`src/rtl/x2821_pkg.sv`:
```
// x2821_pkg: shared status-byte layout, counter width and sequencer state encoding.
package x2821_pkg;
    localparam int CNT_W = 5;
    localparam int ST_ATTN = 7;
    localparam int ST_MOD = 6;
    localparam int ST_CUEND = 5;
    localparam int ST_BUSY = 4;
    localparam int ST_CHEND = 3;
    localparam int ST_DVEND = 2;
    localparam int ST_UC = 1;
    localparam int ST_UE = 0;
    localparam logic [7:0] ST_NORMAL = 8'((1 << ST_CHEND) | (1 << ST_DVEND));
    localparam logic [7:0] ST_ABORT = ST_NORMAL | 8'(1 << ST_UC);
    localparam logic [7:0] ST_TIMEOUT = ST_NORMAL | 8'(1 << ST_UE);
    typedef enum logic [1:0] {IDLE, CLEAR, RUN, POST} state_t;
endpackage

```
`src/rtl/pace_timer.sv`:
```
// pace_timer: wrap counter 0..period, held at zero while i_zero; ticks at count 0.
module pace_timer #(
    parameter int PACE_W = 8
) (
    input  logic              i_clk,
    input  logic              i_reset_n,
    input  logic              i_zero,
    input  logic [PACE_W-1:0] i_period,
    output logic              o_tick
);
    logic [PACE_W-1:0] cnt_q, cnt_d;

    assign cnt_d  = (i_zero || cnt_q == i_period) ? '0 : cnt_q + PACE_W'(1);
    assign o_tick = cnt_q == '0;

    always_ff @(posedge i_clk or negedge i_reset_n)
        if (!i_reset_n) cnt_q <= '0;
        else            cnt_q <= cnt_d;
endmodule

```
`src/rtl/decade_sequencer.sv`:
```
// decade_sequencer: clears the decade counter, paces advances up to a target,
// then offers a unit-status byte over a valid/ack handshake.
module decade_sequencer
    import x2821_pkg::*;
#(
    parameter int PACE_W  = 8,
    parameter int TIMEOUT = 64
) (
    input  logic              i_clk,
    input  logic              i_reset_n,
    input  logic              i_start,
    input  logic [CNT_W-1:0]  i_target,
    input  logic [PACE_W-1:0] i_pace,
    input  logic              i_abort,
    input  logic [CNT_W-1:0]  i_count,
    output logic              o_clear,
    output logic              o_advance,
    output logic              o_busy,
    output logic [7:0]        o_status,
    output logic              o_status_valid,
    input  logic              i_status_ack
);
    localparam int STALL_W = $clog2(TIMEOUT + 1);

    state_t             state_q, state_d;
    logic [CNT_W-1:0]   target_q, target_d, prev_q;
    logic [PACE_W-1:0]  pace_q, pace_d;
    logic [STALL_W-1:0] stall_q, stall_d;
    logic [7:0]         status_q, status_d;
    logic               abort_q, clear_q, busy_q, valid_q;
    logic               run, match, tick;

    pace_timer #(.PACE_W(PACE_W)) u_pace (
        .i_clk     (i_clk),
        .i_reset_n (i_reset_n),
        .i_zero    (!run),
        .i_period  (pace_q),
        .o_tick    (tick)
    );

    assign run   = state_q == RUN;
    assign match = i_count == target_q;
    // An abort seen during CLEAR suppresses the very first advance.
    assign o_advance      = run && tick && !match && !abort_q;
    assign o_clear        = clear_q;
    assign o_busy         = busy_q;
    assign o_status       = status_q;
    assign o_status_valid = valid_q;

    always_comb begin
        state_d  = state_q;
        target_d = target_q;
        pace_d   = pace_q;
        status_d = status_q;
        stall_d  = run ? ((i_count != prev_q) ? '0 : stall_q + STALL_W'(1)) : '0;
        case (state_q)
            IDLE:
                if (i_start) begin
                    target_d = i_target;
                    pace_d   = i_pace;
                    state_d  = (i_target == '0) ? POST : CLEAR;
                    status_d = (i_target == '0) ? ST_NORMAL : status_q;
                end
            CLEAR: state_d = RUN;
            RUN:
                if (i_abort || abort_q) begin
                    state_d  = POST;
                    status_d = ST_ABORT;
                end else if (match) begin
                    state_d  = POST;
                    status_d = ST_NORMAL;
                end else if (stall_q == STALL_W'(TIMEOUT)) begin
                    state_d  = POST;
                    status_d = ST_TIMEOUT;
                end
            POST:
                if (i_status_ack) begin
                    state_d  = IDLE;
                    status_d = '0;
                end
            default: state_d = IDLE;
        endcase
    end

    always_ff @(posedge i_clk or negedge i_reset_n)
        if (!i_reset_n) begin
            state_q  <= IDLE;
            target_q <= '0;
            pace_q   <= '0;
            prev_q   <= '0;
            stall_q  <= '0;
            status_q <= '0;
            abort_q  <= 1'b0;
            clear_q  <= 1'b0;
            busy_q   <= 1'b0;
            valid_q  <= 1'b0;
        end else begin
            state_q  <= state_d;
            target_q <= target_d;
            pace_q   <= pace_d;
            prev_q   <= i_count;
            stall_q  <= stall_d;
            status_q <= status_d;
            abort_q  <= (state_q == CLEAR) && i_abort;
            clear_q  <= state_d == CLEAR;
            busy_q   <= state_d != IDLE;
            valid_q  <= state_d == POST;
        end
endmodule

```
`config.mk`:
```
export PLATFORM = ihp-sg13g2
export DESIGN_NAME = decade_sequencer
export DESIGN_NICKNAME = d
export VERILOG_FILES = /design/src/rtl/x2821_pkg.sv /design/src/rtl/pace_timer.sv /design/src/rtl/decade_sequencer.sv
export SDC_FILE = /design/constraint.sdc
export NUM_CORES = 1
export LEC_CHECK = 0
export BUFFER_PORTS_ARGS = -buffer_cell sg13g2_buf_2
export CAP_MARGIN = 0
export CORE_MARGIN = 18
export CORE_UTILIZATION = 45
export CTS_BUF_LIST = sg13g2_buf_8
export DETAILED_ROUTE_END_ITERATION = 7
export HOLD_SLACK_MARGIN = 0.15
export PLACE_DENSITY = 0.78
export SYNTH_ARGS = -nofsm -noshare
export SYNTH_HDL_FRONTEND = slang
export SYNTH_SLANG_ARGS = --single-unit
```
`constraint.sdc`:
```
create_clock -name i_clk -period 1.5 [get_ports i_clk]
set_clock_uncertainty 0.15 [all_clocks]
set_input_delay 0.3 -clock i_clk [delete_from_list [all_inputs] [get_ports i_clk]]
set_output_delay 0.3 -clock i_clk [all_outputs]
set_load 0.005 [all_outputs]
```
==> results.cfg, run 1 <==
[outcome]
status = finished, final reports clean

[timing]
finalSetupViolCount = 0
rsz0062_at_grt = false
hold_viol = 0
tightest_slew_ns = 0.240
max_freq_mhz = 715
tns_ns = 0
fin_crit_ns = 1.40
maxSlewHeadroom = 0.904
period_share = 0.932
worst_slack_ns = 0.102
finalMaxSlewViolations = 0
drv_fanout = 0

[worst_setup_path]
cp-end-kind = output pin
start_kind = flip-flop
worstPathCellList = nand2b_1 -> nor4_1 -> and4_1 -> buf_2
cp_max_fo = 8
reg2reg_from = u_pace.cnt_q[0]
cp_slowest_cell = dfrbpq_1
cp_slowest_stage_delay_ns = 0.25
cp.required_ns = 1.05
arrival_ns = 0.95
critPathLaunch = state_q[0]
worst-setup-path-type = flip-flop to output pin

[power_and_ir_drop]
internal-power_mw = 2.78
pwr-share-comb = 0.208
share_seq_of_total_power = 0.582
p_sw_frac = 0.220
power_density_mw_per_mm2 = 808
power.leakage_nw = 264
ir_worst_vdd_mv = 5.92
pwr-share-clk = 0.210
power.switching_mw = 0.787

[clock_network]
cts_tree = done
cts.clk_slew.worst_paths_ns = 0.03
cts_buffers = 9
clock_latency_ns = 0.17
cts.path.max_buffers = 2
htreeDepth = 3
cts_sinks = 42
cts_root_buf = buf_8

[die]
rows = 24
nWellTaps = 0
pin_count = 35
die-area_sq_mm = 0.0163
die_w_um = 128
core_sq_mm = 0.00827
die_h_um = 128
start_util = 0.457

[synthesis]
synth_area_sq_mm = 0.00378
synth.top_cell.area_share = 0.544
synth_cell_types = 32
synthCells = 187
synthTopCellsByArea = dfrbpq_1 (54%), xnor2_1 (6.5%), mux2_1 (6.2%)
ys_ff_latch = 42
yosys_warnings = 1
synthFlopType = dfrbpq_1
yosysSeqAreaShare = 0.544
postSynthAreaPerCell_sq_um = 20.2
yosys.area.top_type = dfrbpq_1

[route]
wirelength_metal2_um = 3440
drt_iter0_drc = 61
route.detailed.drc = 0
postRouteAntennaNets = 0
wl_per_cell_um = 24.7
wl_metal4_um = 147
finalWirelength_um = 6040
wl_metal3_um = 2450
drt-vias-per-instance = 5.81
drt_first_pass_iters = 4
vias = 1417

[cells_and_area]
fillers = 465
multi_input_area_sq_mm = 0.00155
area_growth_pct = 16.8
drive_gt1_frac = 0.283
final_common_cell = dfrbpq_1
seqCellArea_sq_mm = 0.00206
layout.nets = 263
final_cell_mix = dfrbpq_1 (41), buf_2 (33), xnor2_1 (17), nor2_2 (16)
diodes = 0

[global_routing]
overflow = 0
antenna_found_initial = 0
grtUsageTotal = 0.0561
grt_pass1_vias = 1512
grt_max_degree = 9
grt_pass1_wl_um = 9680

[placement]
dpl_worst_slack_ns = 0.111
dp_hpwl_um = 4710
portBuffers = 30
gp_congestion = 0.474

[worst_hold_path]
worstHoldPathType = flip-flop to flip-flop
holdCritStartpoint = o_status[0]

[job]
maxCapViolCount = 0
## layout make-up
| class | instances | share of cell area |
|---|---|---|
| multi-input combinational | 126 | 0.351 |
| inverter | 9 | 0.0123 |
| tie | 4 | 0.00657 |
| sequential | 42 | 0.466 |
| clock inverter | 6 | 0.00739 |
| timing repair buffer | 48 | 0.108 |
| clock buffer | 9 | 0.0480 |
## metal layers
metal	global-route usage	vias up	part of all wire
Metal1	-	771	-
Metal2	0.144	626	0.57
Metal3	0.0847	20	0.41
Metal4	0.00297	0	0.024
Metal5	0	-	0
## synth_stat cells (3+ instances only)
| cell type | number |
|---|---|
| dfrbpq_1 | 42 |
| xnor2_1 | 17 |
| nor2_2 | 16 |
| xor2_1 | 14 |
| mux2_1 | 13 |
| nand2_1 | 9 |
| inv_1 | 8 |
| nand3_1 | 8 |
| nor2_1 | 6 |
| and2_1 | 5 |
| buf_1 | 5 |
| nor4_1 | 5 |
| a22oi_1 | 4 |
| o21ai_1 | 4 |
| and3_1 | 3 |
| nand4_1 | 3 |
## timing repair
action	4_1_cts	5_1_grt
endpoints found under the setup margin	0	1
hold buffers	6	0
resized for setup	0	1
setup buffers	0	0
hold endpoints to repair	6	0
## power by group through the flow
| stage | sequential [mW] | clock [mW] | combinational, mW |
|---|---|---|---|
| after floorplan | 2.05 | 0 | 0.560 |
| after global placement | 2.09 | 0 | 0.728 |
| after detailed placement | 2.10 | 0 | 0.736 |
| after CTS | 2.09 | 0.763 | 0.753 |
| after global routing | 2.12 | 0.818 | 0.825 |
| final | 2.08 | 0.749 | 0.744 |
## worst paths after layout
kind | slack (ns) | cells past startpoint | end
max in group asynchronous | 0.63 | 3 | pace_q[3]
min in group asynchronous | 0.22 | 1 | target_q[3]
min | 0.16 | 2 | o_status[0]
min reg2reg | 0.16 | 2 | o_status[0]
max | 0.10 | 4 | o_advance
max reg2reg | 0.25 | 5 | u_pace.cnt_q[3]
## stage by stage
| step | hold slack, ns | util | instance area [sq um] | instances | power (mW) |
|---|---|---|---|---|---|
| final | 0.163 | 0.534 | 4420 | 244 | 3.57 |
| after global placement | 0.144 | 0.493 | 4080 | 223 | 2.82 |
| after global routing | 0.157 | 0.534 | 4420 | 244 | 3.76 |
| after floorplan | 0.121 | - | 3810 | 190 | 2.61 |
| after CTS | 0.156 | 0.534 | 4420 | 244 | 3.60 |
| after detailed placement | 0.161 | 0.493 | 4080 | 223 | 2.83 |
## kinds of logic after synthesis
family	synth area share
other	0.00192
XOR/XNOR	0.119
AND/OR/NAND/NOR	0.192
AO/OA/AOI/OAI	0.0369
multiplexers	0.0623
flip-flops	0.544
buffers and inverters	0.0441
## flip-flops by register name, indices dropped and copies added, names as in the netlist
register and flops:
u_pace.cnt_q 8, prev_q 5, o_status_valid 1, state_q 2, stall_q 7, o_clear 1, abort_q 1, o_busy 1
pace_q 8, o_status 3, target_q 5
## critical path, delay by kind of cell, from the launching register on
kind | cells | cell delay (ns)
buffers and inverters | 1 | 0.08
DFF | 1 | 0.25
and+or+nand+nor | 3 | 0.44
Note: power is estimated with default switching activity, not from simulation.
==> inputs of run 2 (changes only) <==
--- a/config.mk
+++ b/config.mk
@@ -13,6 +13,7 @@
 export DETAILED_ROUTE_END_ITERATION = 7
 export HOLD_SLACK_MARGIN = 0.15
 export PLACE_DENSITY = 0.78
+export SETUP_SLACK_MARGIN = 0.2
 export SYNTH_ARGS = -nofsm -noshare
 export SYNTH_HDL_FRONTEND = slang
 export SYNTH_SLANG_ARGS = --single-unit
==> results.cfg, run 2 (same netlist as run 1, synthesis figures left out) <==
[outcome]
status = finished, final reports clean

[cells_and_area]
reg_top3 = pace_q x8, u_pace.cnt_q x8, stall_q x7
post-route-util = 0.563
layout.nets = 282
postLayoutCellArea_sq_mm = 0.00466
final_common_cell = dfrbpq_1
drive_gt1_frac = 0.308
diodes = 0
final_cell_mix = dfrbpq_1 (36), buf_2 (31), buf_1 (25), xnor2_1 (17), nor2_2 (16)
area_growth_pct = 23.1

[clock_network]
cts.path.max_buffers = 2
clock_latency_ns = 0.17
cts_tree = done
cts_root_buf = buf_8
cts.clk_slew.worst_paths_ns = 0.03
cts_sinks = 42
cts_buffers = 9
htreeDepth = 3

[timing]
holdWs_ns = 0.168
finalSetupViolCount = 0
maxSlewHeadroom = 0.918
drv_fanout = 0
period_share = 0.881
tightest_slew_ns = 0.206
rsz0062_at_grt = true
hold_viol = 0
fin_crit_ns = 1.32
max_freq_mhz = 757
worst_slack_ns = 0.178
finalMaxSlewViolations = 0
tns_ns = 0

[route]
route.detailed.drc = 0
wl_per_cell_um = 24.6
drt_iter0_drc = 109
finalWirelength_um = 6460
drt_first_pass_iters = 4
postRouteAntennaNets = 0
vias = 1526
drt-vias-per-instance = 5.80

[worst_setup_path]
worst-setup-path-type = primary input to output pin
critPathLaunch = i_count[0]
worstPathCellList = buf_2 -> xor2_1 -> nor3_2 -> nand2_2 -> and4_1 -> buf_2
r2r_slack_ns = 0.22
cp_max_fo = 3
cp.required_ns = 1.05
cp-end-kind = output pin
start_kind = primary input
reg2reg_from = state_q[1]
cp_slowest_cell = nor3_2
crit_family = simple AND/OR/NAND/NOR gates
r2r_cells = 10
path_common_cell = buf_2
r2r_end = o_status[0]
path_buf_inv = 2
cp_slowest_stage_delay_ns = 0.13
arrival_ns = 0.87

[die]
core_sq_mm = 0.00827
die-area_sq_mm = 0.0163
rows = 24
die_w_um = 128
start_util = 0.457
pin_count = 35
die_h_um = 128
nWellTaps = 0

[global_routing]
grt_pass1_wl_um = 10000
grt_pass1_vias = 1559
antenna_found_initial = 0
grt_max_degree = 9
grtUsageTotal = 0.0583
overflow = 0

[placement]
portBuffers = 30
place_area_sq_mm = 0.00408
gp_congestion = 0.474
dpl_worst_slack_ns = 0.111
dp_hpwl_um = 4710

[job]
maxCapViolCount = 0

[worst_hold_path]
hold_depth = 2
worstHoldEndpoint = pace_q[2]
holdCritStartpoint = i_pace[2]
worstHoldPathType = primary input to flip-flop

[power_and_ir_drop]
power_density_mw_per_mm2 = 801
power.leakage_nw = 255
ir_worst_vdd_mv = 5.02
run 2: changes by cell type in the layout (fill, tap and decap cells not counted):
cell      previous run  this run
buf_1                8        25
dfrbpq_1            41        36
dfrbpq_2             1         6
buf_8               10        14
and2_1               5         3
and2_2               0         2
buf_2               33        31
nor4_1               5         3
nor4_2               2         4
nand2_1              9         8
nand2_2              0         1
run 2: per-layer routing:
metal   GRT usage  routed length [um]  vias up
Metal4    0.00326                 320        0
Metal1          -                   -      810
Metal5          0                   0        -
Metal3     0.0865                2590       40
Metal2      0.152                3550      676
run 2: how the worst max path moves through the flow:
stage / endpoint / slack (ns) / cells past startpoint
3_3_place_gp: o_advance / 0.14 / 6
3_5_place_dp: o_advance / 0.11 / 6
5_1_grt: o_advance / 0.13 / 5
2_1_floorplan: o_advance / 0.34 / 4
6_report: o_advance / 0.18 / 6
4_1_cts: o_advance / 0.16 / 5
run 2: area by class of cell:
type / instances / area, sq um
clock buffers: 9 / 212
clock inverters: 6 / 32.7
fillers: 446 / 3620
inverters: 9 / 54.4
multi-input cells: 126 / 1580
flip-flops and latches: 42 / 2070
tie cells: 4 / 29.0
repair buffers: 67 / 679
run 2: stage by stage:
stage,power [mW],cells
global placement,2.82,223
global route,3.93,263
CTS,3.69,255
floorplan,2.61,190
detailed placement,2.83,223
finish,3.73,263
run 2: timing repair:
item                                    4_1_cts  5_1_grt
endpoints found under the setup margin        1       11
hold buffers                                  6        0
hold endpoints to repair                      6        0
pin swaps                                     6        6
setup buffers                                11        8
gates resized for setup                      11        5
run 2: report_power, final:
| group | switching [mW] | internal, mW |
|---|---|---|
| clock network | 0.294 | 0.452 |
| registers | 0.145 | 1.93 |
| logic | 0.401 | 0.507 |
==> inputs of run 3 (changes only) <==
--- a/config.mk
+++ b/config.mk
@@ -7,6 +7,7 @@
 export LEC_CHECK = 0
 export BUFFER_PORTS_ARGS = -buffer_cell sg13g2_buf_2
 export CAP_MARGIN = 0
+export CORE_ASPECT_RATIO = 1.25
 export CORE_MARGIN = 18
 export CORE_UTILIZATION = 45
 export CTS_BUF_LIST = sg13g2_buf_8
==> results.cfg, run 3 (same netlist as run 1, synthesis figures left out) <==
[timing]
fin_crit_ns = 1.33
finalSetupViolCount = 0
finalMaxSlewViolations = 0
tns_ns = 0
drv_fanout = 0
period_share = 0.884
rsz0062_at_grt = true
hold_viol = 0
max_freq_mhz = 754
tightest_slew_ns = 0.233
maxSlewHeadroom = 0.907

[placement]
portBuffers = 30
gp_congestion = 0.474
dp.cells = 225
dp_hpwl_um = 4760

[route]
drt-vias-per-instance = 5.78
vias = 1502
finalWirelength_um = 6680
drt_iter0_drc = 126
wl_per_cell_um = 25.7
drt_first_pass_iters = 4
route.detailed.drc = 0
postRouteAntennaNets = 0

[worst_setup_path]
path_buf_inv = 2
start_kind = primary input
cp_num_cells = 6
cp.required_ns = 1.05
worst-setup-path-type = primary input to output pin
cp_slowest_cell = nor3_2
worstPathCellList = buf_8 -> xor2_1 -> nor3_2 -> nand2_2 -> and4_1 -> buf_2
arrival_ns = 0.88
cp-end-kind = output pin
cp_max_fo = 3
crit_family = simple AND/OR/NAND/NOR gates
cp_slowest_stage_delay_ns = 0.15
r2r_cells = 5

[power_and_ir_drop]
p_sw_frac = 0.229
internal-power_mw = 2.86
power.leakage_nw = 245
pwr-share-clk = 0.201
power_mw = 3.71
share_seq_of_total_power = 0.560
power_density_mw_per_mm2 = 806
ir_worst_vdd_mv = 6.40
pwr-share-comb = 0.238
power.switching_mw = 0.848

[global_routing]
overflow = 0
grt_pass1_wl_um = 10600
grt_max_degree = 9
grt_pass1_vias = 1594
grtUsageTotal = 0.0588
antenna_found_initial = 0

[clock_network]
cts_buffers = 9
htreeDepth = 3
cts_sinks = 42
cts.path.max_buffers = 2
cts_root_buf = buf_8
cts.clk_slew.worst_paths_ns = 0.03
cts_tree = done
clock_latency_ns = 0.17

[die]
rows = 26
die-area_sq_mm = 0.0164
start_util = 0.472
nWellTaps = 0
die_h_um = 139
core_sq_mm = 0.00802
pin_count = 35
die_w_um = 118

[cells_and_area]
final_cell_mix = buf_2 (35), dfrbpq_1 (34), buf_1 (20), xnor2_1 (17), nor2_2 (16)
final_common_cell = buf_2
diodes = 0
layout.nets = 279
instances_no_fill = 260
area_growth_pct = 21.6
reg_top3 = pace_q x8, u_pace.cnt_q x8, stall_q x7
post-route-util = 0.574
drive_gt1_frac = 0.319

[job]
maxCapViolCount = 0

[outcome]
status = finished, final reports clean

[worst_hold_path]
hold_depth = 2
worstHoldPathType = primary input to flip-flop
==> run 3: cell count changes in the layout (fill, tap and decap cells not counted), moves of 2 or more <==
| cell | previous run | this run |
|---|---|---|
| dfrbpq_1 | 36 | 34 |
| buf_8 | 14 | 12 |
| dfrbpq_2 | 6 | 8 |
| buf_2 | 31 | 35 |
| buf_1 | 25 | 20 |
==> run 3: final cells by class <==
cell class | instances | area, sq um
clock buffers | 9 | 212
clock inverters | 6 | 32.7
fillers | 412 | 3420
inverters | 9 | 54.4
multi-input cells | 126 | 1570
flip-flops and latches | 42 | 2070
tie cells | 4 | 29.0
repair buffers | 64 | 631
==> run 3: metal layers <==
layer   part of all wire  wire, um  global-route usage
Metal5                 0         0                   0
Metal4             0.027       177             0.00115
Metal3              0.39      2620              0.0845
Metal2              0.58      3880               0.159
==> run 3: final timing paths <==
path | startpoint | endpoint | slack (ns)
setup / recovery | i_count[2] | o_advance | 0.17
hold / removal | i_abort | abort_q | 0.17
setup reg to reg | state_q[1] | pace_q[2] | 0.28
hold reg to reg | target_q[2] | target_q[2] | 0.18
max in group asynchronous | i_reset_n | target_q[3] | 0.59
min in group asynchronous | i_reset_n | stall_q[0] | 0.20
==> run 3: stage by stage <==
stage | area (sq um) | worst slack, ns | hold WS [ns]
3_5_place_dp | 4080 | 0.0997 | 0.141
5_1_grt | 4600 | 0.129 | 0.159
6_report | 4600 | 0.174 | 0.167
2_1_floorplan | 3810 | 0.337 | 0.121
3_3_place_gp | 4080 | 0.109 | 0.138
4_1_cts | 4530 | 0.201 | 0.158
==> run 3: power by group through the flow <==
stage                     sequential, mW  clock [mW]  combinational [mW]
after floorplan                     2.05           0               0.560
after global placement              2.09           0               0.722
after detailed placement            2.10           0               0.733
after CTS                           2.07       0.755               0.832
after global routing                2.10       0.801               0.973
final                               2.08       0.746               0.885
==> run 3: timing repair <==
| item | 4_1_cts | 5_1_grt |
|---|---|---|
| pin swaps | 3 | 4 |
| hold buffers | 6 | 0 |
| hold endpoints to repair | 6 | 0 |
| setup endpoints to repair | 1 | 19 |
| setup buffers | 9 | 5 |
| gates resized for setup | 7 | 10 |
